### src/rtl/poly_pack_buffer_pkg.sv
// Shared types and sizing helpers for the polynomial operand path.
// Used by poly_pack_buffer and by poly_sub users.
package poly_pack_buffer_pkg;

  localparam int unsigned POLY_D = 2;
  localparam int unsigned POLY_N = 2;

  // Index width: clog2(d), but never below one bit so D=2 still has a counter.
  function automatic int unsigned idx_width(input int unsigned d);
    if (d <= 32'd2) begin
      return 32'd1;
    end else begin
      return $clog2(d);
    end
  endfunction

  localparam int unsigned IDX_W = idx_width(POLY_D);

  typedef logic [POLY_N-1:0]        coef_t;
  typedef logic [POLY_D*POLY_N-1:0] poly_t;
  typedef logic [IDX_W-1:0]         idx_t;

endpackage

### src/rtl/poly_pack_buffer_bank.sv
// One D*N coefficient bank: writes a single slice per cycle and can
// clear every slice above the written index to zero-pad a short polynomial.
module poly_bank
  import poly_pack_buffer_pkg::*;
#(
  parameter int unsigned D  = POLY_D,
  parameter int unsigned N  = POLY_N,
  parameter int unsigned IW = idx_width(D)
) (
  input  logic          clk,
  input  logic          rst_n,
  input  logic          wr_en,
  input  logic [IW-1:0] idx,
  input  logic [N-1:0]  coef,
  input  logic          pad_above,
  output logic [D*N-1:0] data
);

  logic [D*N-1:0] data_r;
  logic [D*N-1:0] data_nxt_s;

  // Next bank contents: write slice idx, optionally zero slices above it.
  always_comb begin
    data_nxt_s = data_r;
    for (int k = 0; k < D; k++) begin
      if (wr_en && (idx == IW'(k))) begin
        data_nxt_s[k*N +: N] = coef;
      end else if (wr_en && pad_above && (IW'(k) > idx)) begin
        data_nxt_s[k*N +: N] = {N{1'b0}};
      end else begin
        data_nxt_s[k*N +: N] = data_r[k*N +: N];
      end
    end
  end

  // Bank storage register.
  always_ff @(posedge clk) begin
    if (!rst_n) begin
      data_r <= {(D*N){1'b0}};
    end else begin
      data_r <= data_nxt_s;
    end
  end

  assign data = data_r;

endmodule

### src/rtl/poly_pack_buffer.sv
// Ping-pong operand buffer: packs a streamed polynomial (one coefficient
// per cycle) into a D*N vector while the other bank is held for the consumer.
module poly_pack_buffer
  import poly_pack_buffer_pkg::*;
#(
  parameter int unsigned D = POLY_D,
  parameter int unsigned N = POLY_N
) (
  input  logic           clk,
  input  logic           rst_n,
  input  logic           in_valid,
  output logic           in_ready,
  input  logic [N-1:0]   in_coef,
  input  logic           in_last,
  output logic           out_valid,
  input  logic           out_ready,
  output logic [D*N-1:0] out_data,
  output logic           len_err
);

  localparam int unsigned   IW       = idx_width(D);
  localparam logic [IW-1:0] LAST_IDX = IW'(D - 1);

  logic [1:0]     bank_full_r;
  logic [1:0]     bank_full_nxt_s;
  logic           wr_bank_r;
  logic           wr_bank_nxt_s;
  logic           rd_bank_r;
  logic           rd_bank_nxt_s;
  logic [IW-1:0]  idx_r;
  logic [IW-1:0]  idx_nxt_s;
  logic           len_err_r;
  logic           len_err_nxt_s;

  logic           accept_s;
  logic           xfer_s;
  logic           at_end_s;
  logic           complete_s;
  logic           short_s;
  logic           len_bad_s;
  logic [1:0]     bank_wr_en_s;
  logic [D*N-1:0] bank_data_s [2];

  assign accept_s   = in_valid & in_ready;
  assign xfer_s     = out_valid & out_ready;
  assign at_end_s   = (idx_r == LAST_IDX);
  assign complete_s = accept_s & (at_end_s | in_last);
  assign short_s    = accept_s & in_last & ~at_end_s;
  // Length is wrong when in_last disagrees with the final index.
  assign len_bad_s  = accept_s & (in_last ^ at_end_s);

  for (genvar b = 0; b < 2; b++) begin : g_bank
    assign bank_wr_en_s[b] = accept_s & (wr_bank_r == 1'(b));

    poly_bank #(
      .D  (D),
      .N  (N),
      .IW (IW)
    ) u_bank (
      .clk       (clk),
      .rst_n     (rst_n),
      .wr_en     (bank_wr_en_s[b]),
      .idx       (idx_r),
      .coef      (in_coef),
      .pad_above (short_s),
      .data      (bank_data_s[b])
    );
  end

  // Next-state for bank selects, full flags, fill index and error flag.
  always_comb begin
    bank_full_nxt_s = bank_full_r;
    wr_bank_nxt_s   = wr_bank_r;
    rd_bank_nxt_s   = rd_bank_r;
    idx_nxt_s       = idx_r;
    len_err_nxt_s   = len_err_r | len_bad_s;
    // Transfer and completion always target different banks, so both apply.
    if (xfer_s) begin
      bank_full_nxt_s[rd_bank_r] = 1'b0;
      rd_bank_nxt_s              = ~rd_bank_r;
    end else begin
      rd_bank_nxt_s = rd_bank_r;
    end
    if (complete_s) begin
      bank_full_nxt_s[wr_bank_r] = 1'b1;
      wr_bank_nxt_s              = ~wr_bank_r;
      idx_nxt_s                  = {IW{1'b0}};
    end else if (accept_s) begin
      idx_nxt_s = idx_r + {{(IW-1){1'b0}}, 1'b1};
    end else begin
      idx_nxt_s = idx_r;
    end
  end

  // Control state registers.
  always_ff @(posedge clk) begin
    if (!rst_n) begin
      bank_full_r <= 2'b00;
      wr_bank_r   <= 1'b0;
      rd_bank_r   <= 1'b0;
      idx_r       <= {IW{1'b0}};
      len_err_r   <= 1'b0;
    end else begin
      bank_full_r <= bank_full_nxt_s;
      wr_bank_r   <= wr_bank_nxt_s;
      rd_bank_r   <= rd_bank_nxt_s;
      idx_r       <= idx_nxt_s;
      len_err_r   <= len_err_nxt_s;
    end
  end

  assign in_ready  = ~bank_full_r[wr_bank_r];
  assign out_valid = bank_full_r[rd_bank_r];
  assign out_data  = bank_data_s[rd_bank_r];
  assign len_err   = len_err_r;

endmodule

### config.mk
export PLATFORM = ihp-sg13g2
export DESIGN_NAME = poly_pack_buffer
export DESIGN_NICKNAME = d
export VERILOG_FILES = /design/src/rtl/poly_pack_buffer_pkg.sv /design/src/rtl/poly_pack_buffer_bank.sv /design/src/rtl/poly_pack_buffer.sv
export SDC_FILE = /design/constraint.sdc
export NUM_CORES = 1
export LEC_CHECK = 0
export BUFFER_PORTS_ARGS = -buffer_cell sg13g2_buf_4
export CAP_MARGIN = 20
export CORE_UTILIZATION = 30
export CTS_BUF_LIST = sg13g2_buf_4 sg13g2_buf_8
export DETAILED_ROUTE_END_ITERATION = 12
export PLACE_DENSITY = 0.48
export SLEW_MARGIN = 20
export SYNTH_ARGS = -nofsm -noshare
export SYNTH_HDL_FRONTEND = slang
export SYNTH_SLANG_ARGS = --single-unit
### constraint.sdc
create_clock -name clk -period 0.8 [get_ports clk]
set_input_delay 0.24 -clock clk [delete_from_list [all_inputs] [get_ports clk]]
set_output_delay 0.24 -clock clk [all_outputs]
set_load 0.05 [all_outputs]
==> metrics.csv, run 1 <==
metric;value;unit
critPathArrivalTime;730;ps
path_cells;buf_8, mux2_2, buf_8;
timing.setup.critical_path_class;flip-flop to primary output;
final_min_period;970;ps
clock_latency;170;ps
p_sw;0.306;mW
critical_path.endpoint_type;primary output;
clock_sinks;14;
critPathRequiredTime;560;ps
num_vias;657;
tritoncts_clock_tree;done;
timing_worst_slew_pin_value;150;ps
antenna_violating_nets_post_route;0;
setup_tns;-998;ps
drt_first_pass_iters;2;
crit_path_max_fanout;6;
synthDominantCellAreaShare;0.498;
detail_route.wl_per_cell;18.9;um
timing.max_cap.violations;0;
synth.avg_cell_area;17.2;um2
root_driver;sg13g2_buf_4;
timing.fmax;1030;MHz
synthTopCellsByArea;sg13g2_dfrbpq_1 (50%), sg13g2_mux2_1 (12%), sg13g2_and2_1 (7.2%), sg13g2_o21ai_1 (6.6%), sg13g2_a21oi_1 (4.0%);
timing.hold.ws;256;ps
comb_power_share;0.197;
max_stage_delay;190;ps
die_width;103;um
violated_checks;setup timing;
peakVddDrop;6350;uV
final-max-slew-violation-count;0;
finalHoldViolCount;0;
dp_hpwl;2040;um
gr-total-overflow;0;
antenna_cells;0;
synth.yosys.seq_area_share;0.498;
drt-total-wl;2540;um
drt_drc_violations_left;0;
ios;14;
setup_repair_after_global_routing_missed_its_margin;yes;
gp_routability_congestion;0.455;
pins_over_their_fanout_limit;0;
finish.net_count;143;
clk_pin_slew;50;ps
die_y;103;um
layout_worst_path_cycle_share;1.21;
core_area;4320;um2
final_critical_path_setup_slack;-170;ps
port_buf_inserts;13;
skew;0.402;ps
totalPowerFinal;1.61;mW
vias_in_the_first_global_route;702;
synth_seq_cells;14;
largest_net_degree_at_the_start_of_global_routing;9;
final-setup-viol-count;9;
antenna_found_initial;0;
drt_first_iter_violations;30;
grtUsageTotal;0.0362;
max-clock-path-buffers;2;
worst_hold_path_type;input port to flip-flop;
post_synth_inst_count;80;
dieArea;10600;um2
synthTopCellsByCount;sg13g2_dfrbpq_1 (14), sg13g2_and2_1 (11), sg13g2_o21ai_1 (10);
floorplan.initialDensity;0.319;
detail_route.vias_per_cell;4.90;
power.density_cell_area;781;nW/um2
tritoncts.num_buffers;3;
layout-area-overhead-vs-synth;49.8;%
outcome;complete, but fails checks;
grt_first_pass_wirelength;4210;um
synthMostInstantiatedCell;sg13g2_dfrbpq_1;
seqPwrFrac;0.628;
clockPowerShare;0.174;
start_kind;flip-flop;
cell_internal_pwr;1.31;mW
cell_taking_the_most_area_after_synthesis;sg13g2_dfrbpq_1;
synth.distinct_cells;23;
n_fill_cell;262;
cellLeakagePower;155;nW
ys.flop_type;sg13g2_dfrbpq_1;
taps_inserted;0;
drive_gt1_frac;0.313;
slew_headroom;0.940;
yosys_warnings;1;
synth_area;1380;um2
critical_path.slowest_cell;sg13g2_dfrbpq_1;
power.share.switching;0.190;
crit_path_most_repeated_cell;sg13g2_buf_8;
placementRows;17;
cts_max_level;1;
==> registers in the layout, summed over array words and instances, names as in the netlist <==
signal              cells
rd_bank_r               1
len_err                 1
g_bank.u_bank.data      8
bank_full_r             2
wr_bank_r               1
at_end_s                1
==> per-layer routing <==
metal / wire length [um] / track usage
Metal5: 0 / 0
Metal4: 5 / 0
Metal3: 1090 / 0.0600
Metal2: 1440 / 0.0886
==> critical path: cells and delay by family, from the launching register on <==
family / cells / cell delay (ps)
DFF: 1 / 190
muxes: 1 / 180
buffers and inverters: 2 / 170
==> kinds of logic (layout without fill, tap and decap cells) <==
logic type | count (synthesis) | count (layout) | synth area share
simple gates | 30 | 30 | 0.209
flops | 14 | 14 | 0.498
other cells | 1 | 14 | 0.00527
buf+inv | 8 | 49 | 0.0382
mux | 10 | 10 | 0.133
xor+xnor | 1 | 1 | 0.0105
compound gates | 16 | 16 | 0.105
==> per-stage QoR <==
step	utilization	setup slack (ps)	cell area, um2	instances
global route	0.478	-206	2060	134
CTS	0.453	-185	1960	128
finish	0.478	-170	2060	134
global placement	0.424	-74.7	1830	124
floorplan	-	-4.14	1490	93
detailed placement	0.424	-58.4	1830	124
==> worst paths after layout <==
check | startpoint | end | slack, ps | cells after the start
setup / recovery | rd_bank_r | out_data[0] | -170 | 3
hold / removal | rst_n | wr_bank_r | 260 | 3
setup reg to reg | bank_full_r[1] | g_bank[1].u_bank.data[0] | -10 | 5
hold reg to reg | len_err | len_err | 290 | 2
==> area by class of cell <==
| type | instances | area, um2 | share of cell area |
|---|---|---|---|
| inverter | 5 | 27.2 | 0.0132 |
| sequential | 14 | 691 | 0.335 |
| timing repair buffer | 41 | 528 | 0.256 |
| tie | 14 | 102 | 0.0493 |
| multi-input combinational | 57 | 671 | 0.325 |
| clock buffer | 3 | 43.5 | 0.0211 |
==> layout by cell type, fill, tap and decap left out <==
cell	Yosys	layout
sg13g2_nor4_2	0	1
sg13g2_or2_2	1	1
sg13g2_tiehi	1	14
sg13g2_buf_4	0	11
sg13g2_buf_2	2	5
sg13g2_mux2_1	9	5
sg13g2_dfrbpq_2	0	3
sg13g2_dfrbpq_1	14	11
sg13g2_mux2_2	1	5
sg13g2_and2_1	11	11
sg13g2_nand3b_1	3	3
sg13g2_a21oi_1	6	4
sg13g2_nor3_1	1	1
sg13g2_nand3_1	2	2
sg13g2_buf_8	0	10
sg13g2_nand2_1	4	4
sg13g2_nor2_2	1	3
sg13g2_xor2_1	1	1
sg13g2_or4_1	1	1
sg13g2_buf_1	1	18
sg13g2_a21oi_2	0	2
sg13g2_o21ai_1	10	10
sg13g2_inv_1	5	5
sg13g2_nand4_1	1	1
sg13g2_nor2b_2	0	1
sg13g2_and3_1	1	1
==> timing repair <==
action                                  in CTS  in global routing
resized for setup                           10                 11
gates cloned                                 0                  0
setup buffers                                1                  7
endpoints found under the setup margin      10                 15
pin swaps                                    2                  5
hold buffers                                 0                  0
==> power by group through the flow <==
| stage | combinational (mW) | clock [mW] | sequential [mW] |
|---|---|---|---|
| 4_1_cts | 0.286 | 0.293 | 1.01 |
| 6_report | 0.318 | 0.281 | 1.01 |
| 2_1_floorplan | 0.142 | 0 | 1.03 |
| 3_5_place_dp | 0.260 | 0 | 1.02 |
| 5_1_grt | 0.345 | 0.311 | 1.01 |
| 3_3_place_gp | 0.258 | 0 | 1.02 |
Power figures use the tool's default switching activity.
==> run 2, diff against run 1 <==
--- a/config.mk
+++ b/config.mk
@@ -11,6 +11,7 @@
 export CTS_BUF_LIST = sg13g2_buf_4 sg13g2_buf_8
 export DETAILED_ROUTE_END_ITERATION = 12
 export PLACE_DENSITY = 0.48
+export SETUP_SLACK_MARGIN = 0.05
 export SLEW_MARGIN = 20
 export SYNTH_ARGS = -nofsm -noshare
 export SYNTH_HDL_FRONTEND = slang
==> metrics.csv, run 2 (synthesis gave the netlist of run 1 again) <==
metric;value;unit;change
cellLeakagePower;158;nW;+1.7%
max_stage_delay;250;ps;+60 ps
power.density_cell_area;804;nW/um2;+2.9%
largest_register_ffs;8;;unchanged
tritoncts_clock_tree;done;;
timing.fmax;1040;MHz;+0.81%
detailed_place.area;1820;um2;-0.40%
layout-area-overhead-vs-synth;43.6;%;
layoutNonFillerInstCount;127;;-5.2%
skew;0.770;ps;+0.368 ps
clock_latency;170;ps;about the same
antenna_violating_nets_post_route;0;;unchanged
gr-total-overflow;0;;unchanged
finalHoldViolCount;0;;unchanged
floorplan.initialDensity;0.319;;unchanged
worst_hold_path_type;input port to flip-flop;;
port_buf_inserts;13;;unchanged
tritoncts.num_buffers;3;;unchanged
dieArea;10600;um2;unchanged
stdcell_area;1980;um2;-4.1%
timing_worst_slew_pin_value;153;ps;+3.23 ps
start_kind;flip-flop;;
vias_in_the_first_global_route;710;;+1.1%
clock_sinks;14;;unchanged
timing.hold.ws;278;ps;+22.4 ps
finish.net_count;136;;-4.9%
num_vias;659;;+0.30%
dp_hpwl;1910;um;-6.7%
layout.cells.most_common_list;sg13g2_tiehi (14), sg13g2_buf_1 (13), sg13g2_and2_1 (11);;
core_area;4320;um2;unchanged
layout.cells.most_common;sg13g2_tiehi;;
taps_inserted;0;;unchanged
antenna_found_initial;0;;unchanged
timing.setup.critical_path_class;flip-flop to primary output;;
dp_cells;122;;-1.6%
path_cells;mux2_2, buf_8;;
crit_path_max_fanout;6;;unchanged
peakVddDrop;4370;uV;-31%
largest_net_degree_at_the_start_of_global_routing;9;;unchanged
root_driver;sg13g2_buf_4;;
drt_drc_violations_left;0;;unchanged
antenna_cells;0;;unchanged
layout_worst_path_cycle_share;1.20;;-0.00970
die_y;103;um;unchanged
drive_gt1_frac;0.299;;-0.0142
critPathRequiredTime;560;ps;about the same
slew_headroom;0.939;;-0.00129
detail_route.wl_per_cell;19.0;um;+0.28%
timing.max_cap.violations;0;;unchanged
drt-total-wl;2410;um;-5.0%
grtUsageTotal;0.0352;;-0.00109
final_min_period;962;ps;-7.76 ps
violated_checks;setup timing;;
gp_routability_congestion;0.460;;+1.1%
ff2ff_setup_slack;30;ps;+40 ps
setup_repair_after_global_routing_missed_its_margin;yes;;
outcome;complete, but fails checks;;
final-setup-viol-count;6;;-3
final-max-slew-violation-count;0;;unchanged
critPathArrivalTime;720;ps;about the same
drt_first_pass_iters;4;;+2
die_width;103;um;unchanged
ios;14;;unchanged
clk_pin_slew;50;ps;about the same
drt_first_iter_violations;32;;+6.7%
grt_first_pass_wirelength;4130;um;-2.1%
critical_path.slowest_cell;sg13g2_dfrbpq_2;;
hold_buffers;0;;unchanged
pins_over_their_fanout_limit;0;;unchanged
detail_route.vias_per_cell;5.19;;+5.8%
critical_path.endpoint_type;primary output;;
placementRows;17;;unchanged
cts_max_level;1;;unchanged
max-clock-path-buffers;2;;unchanged
final_critical_path_setup_slack;-162;ps;+7.76 ps
## run 2: power by group
group	internal (mW)	switching, mW
Combinational	0.157	0.137
Clock	0.138	0.140
Sequential	0.997	0.0215
## run 2: worst paths after layout
kind	depth (start not counted)	from	to
worst max-delay path	2	rd_bank_r	out_valid
worst min-delay path	3	out_ready	rd_bank_r
worst max register to register	5	wr_bank_r	g_bank[1].u_bank.data[3]
worst min register to register	2	g_bank[0].u_bank.data[3]	g_bank[0].u_bank.data[3]
## run 2: through the flow
stage	setup TNS, ps	total power, mW	utilization	setup WS (ps)
finish	-950	1.59	0.458	-162
CTS	-1060	1.61	0.457	-181
global route	-1420	1.66	0.458	-214
floorplan	-8.29	1.18	-	-4.14
detailed placement	-924	1.28	0.422	-88.5
global placement	-843	1.28	0.422	-91.6
## run 2: cell type report
cell class / instances / area, um2
Multi-Input combinational cell: 57 / 659
Timing Repair Buffer: 34 / 454
Tie cell: 14 / 102
Sequential cell: 14 / 693
Clock buffer: 3 / 43.5
Fill cell: 271 / 2340
Inverter: 5 / 27.2
## run 2: critical path, delay by kind of cell, from the launching register on
kind / cells / cell delay, ps
mux: 1 / 210
flops: 1 / 250
buf+inv: 1 / 90
## run 2: metal layers
| layer | routed length, um | share of wire | GRT usage | vias up |
|---|---|---|---|---|
| Metal1 | - | - | - | 366 |
| Metal2 | 1240 | 0.51 | 0.0863 | 280 |
| Metal3 | 1130 | 0.47 | 0.0580 | 13 |
| Metal4 | 37 | 0.015 | 0 | 0 |
| Metal5 | 0 | 0 | 0 | - |
## run 2: repair_timing
item	in CTS	in global routing
endpoints found under the setup margin	20	20
setup buffers	2	0
gates resized for setup	13	2
pin swaps	3	3
==> run 3, diff against run 2 <==
--- a/config.mk
+++ b/config.mk
@@ -8,7 +8,7 @@
 export BUFFER_PORTS_ARGS = -buffer_cell sg13g2_buf_4
 export CAP_MARGIN = 20
 export CORE_UTILIZATION = 30
-export CTS_BUF_LIST = sg13g2_buf_4 sg13g2_buf_8
+export CTS_BUF_LIST = sg13g2_buf_8
 export DETAILED_ROUTE_END_ITERATION = 12
 export PLACE_DENSITY = 0.48
 export SETUP_SLACK_MARGIN = 0.05
==> metrics.csv, run 3 (synthesis gave the netlist of run 1 again) <==
metric;value;unit;change
tritoncts_clock_tree;done;;
antenna_cells;0;;unchanged
layout_worst_path_cycle_share;1.13;;-0.0691
gr-total-overflow;0;;unchanged
pins_over_their_fanout_limit;0;;unchanged
setup_tns;-615;ps;+335 ps
cellLeakagePower;158;nW;-0.20%
seqPwrFrac;0.585;;-0.055
slew_headroom;0.939;;about the same
start_kind;flip-flop;;
n_fill_cell;266;;-1.8%
critPathArrivalTime;670;ps;-50 ps
critPathRequiredTime;560;ps;about the same
hold_path_depth;2;;-1
num_vias;657;;-0.30%
worst_hold_path_type;flip-flop to flip-flop;;
tritoncts.num_buffers;3;;unchanged
drive_gt1_frac;0.315;;+0.0157
die_y;103;um;unchanged
peakVddDrop;5010;uV;+14%
die_width;103;um;unchanged
cts_max_level;1;;unchanged
timing.setup.critical_path_class;flip-flop to primary output;;
drt_drc_violations_left;0;;unchanged
final-seq-area;693;um2;unchanged
placementRows;17;;unchanged
final-max-slew-violation-count;0;;unchanged
layout-area-overhead-vs-synth;45.5;%;
power.density_cell_area;872;nW/um2;+8.4%
ff2ff_setup_slack;40;ps;about the same
dieArea;10600;um2;unchanged
totalPowerFinal;1.75;mW;+9.8%
largest_register_ffs;8;;unchanged
taps_inserted;0;;unchanged
grtUsageTotal;0.0354;;+0.000198
timing.fmax;1100;MHz;+6.1%
violated_checks;setup timing;;
p_sw;0.316;mW;+5.8%
largest_net_degree_at_the_start_of_global_routing;9;;unchanged
setup_repair_after_global_routing_missed_its_margin;yes;;
area_taken_by_multi_input_logic_gates;664;um2;+0.83%
detail_route.vias_per_cell;5.17;;-0.30%
dp_hpwl;1910;um;unchanged
power.share.switching;0.181;;-0.00688
grt_first_pass_wirelength;4140;um;+0.36%
clock_latency;130;ps;-40 ps
drt-total-wl;2410;um;-0.29%
max-clock-path-buffers;2;;unchanged
timing.max_cap.violations;0;;unchanged
port_buf_inserts;13;;unchanged
ios;14;;unchanged
hold_buffers;0;;unchanged
finish.net_count;136;;unchanged
regToRegEndpoint;g_bank[1].u_bank.data[3];;
final-setup-viol-count;6;;unchanged
final_critical_path_setup_slack;-107;ps;+55.3 ps
timing.reg2reg.worst_path_depth;5;;unchanged
timing_worst_slew_pin_value;153;ps;-0.572 ps
antenna_violating_nets_post_route;0;;unchanged
layout.cells.most_common_list;sg13g2_tiehi (14), sg13g2_buf_1 (12), sg13g2_and2_1 (11), sg13g2_buf_8 (11);;
core_area;4320;um2;unchanged
detail_route.wl_per_cell;18.9;um;-0.29%
holdPathEnd;len_err;;
floorplan.initialDensity;0.319;;unchanged
root_driver;sg13g2_buf_8;;
final_util;0.464;;+0.00588
skew;1.06;ps;+0.287 ps
antenna_found_initial;0;;unchanged
cell_internal_pwr;1.43;mW;+11%
outcome;complete, but fails checks;;
gp_routability_congestion;0.460;;unchanged
clockPowerShare;0.249;;+0.074
worstHoldStart;len_err;;
critical_path.endpoint_type;primary output;;
clock_sinks;14;;unchanged
critical_path.reg2reg.startpoint;wr_bank_r;;
drt_first_iter_violations;33;;+3.1%
vias_in_the_first_global_route;718;;+1.1%
finalHoldViolCount;0;;unchanged
crit_path_max_fanout;6;;unchanged
final_min_period;907;ps;-55.3 ps
layout.cells.most_common;sg13g2_tiehi;;
drt_first_pass_iters;4;;unchanged
comb_power_share;0.166;;-0.019
clk_pin_slew;30;ps;-20 ps
-- run 3: changes by cell type in the layout (fill, tap and decap cells not counted) --
cell / previous run / this run
sg13g2_buf_4: 10 / 8
sg13g2_buf_1: 13 / 12
sg13g2_a21oi_2: 1 / 2
sg13g2_buf_2: 5 / 6
sg13g2_a21oi_1: 5 / 4
sg13g2_buf_8: 9 / 11
-- run 3: routing by layer --
| metal | up-vias | wire length, um | global-route usage |
|---|---|---|---|
| Metal1 | 369 | - | - |
| Metal2 | 283 | 1270 | 0.0868 |
| Metal3 | 5 | 1130 | 0.0583 |
| Metal4 | 0 | 7 | 0 |
| Metal5 | - | 0 | 0 |
-- run 3: layout make-up --
class                      instances  area share
timing repair buffer              34       0.223
multi-input combinational         57       0.332
clock buffer                       3      0.0353
tie                               14      0.0507
inverter                           5      0.0136
sequential                        14       0.346
-- run 3: what timing repair did --
| item | CTS | global route |
|---|---|---|
| cloned | 0 | 0 |
| setup endpoints to repair | 19 | 19 |
| gates resized for setup | 12 | 4 |
| pin swaps | 4 | 5 |
| setup buffers | 2 | 0 |
-- run 3: through the flow --
step | setup WS, ps | area, um2 | hold WS, ps | instances
2_1_floorplan | -4.14 | 1500 | 272 | 93
3_5_place_dp | -88.5 | 1820 | 289 | 122
4_1_cts | -122 | 1990 | 298 | 127
5_1_grt | -148 | 2000 | 319 | 127
3_3_place_gp | -91.6 | 1820 | 281 | 122
6_report | -107 | 2000 | 294 | 127
-- run 3: worst max-delay path by stage --
stage / cells after the start / startpoint / slack (ps) / to
after global routing: 2 / rd_bank_r / -150 / out_valid
final: 2 / rd_bank_r / -110 / out_valid
after CTS: 2 / rd_bank_r / -120 / out_valid
after floorplan: 3 / in_valid / -4 / g_bank[1].u_bank.data[0]
after detailed placement: 5 / in_valid / -90 / g_bank[1].u_bank.data[3]
after global placement: 5 / in_valid / -90 / g_bank[0].u_bank.data[3]
-- run 3: critical path, stage by stage (launching register included) --
cell             delay, ps
sg13g2_dfrbpq_2        240
sg13g2_mux2_2          210
sg13g2_buf_8            90
-- run 3: power by group through the flow --
stage	clock network, mW	registers (mW)	logic (mW)
after global routing	0.477	1.03	0.317
after floorplan	0	1.03	0.145
final	0.435	1.02	0.291
after global placement	0	1.03	0.256
after CTS	0.451	1.02	0.290
after detailed placement	0	1.03	0.258
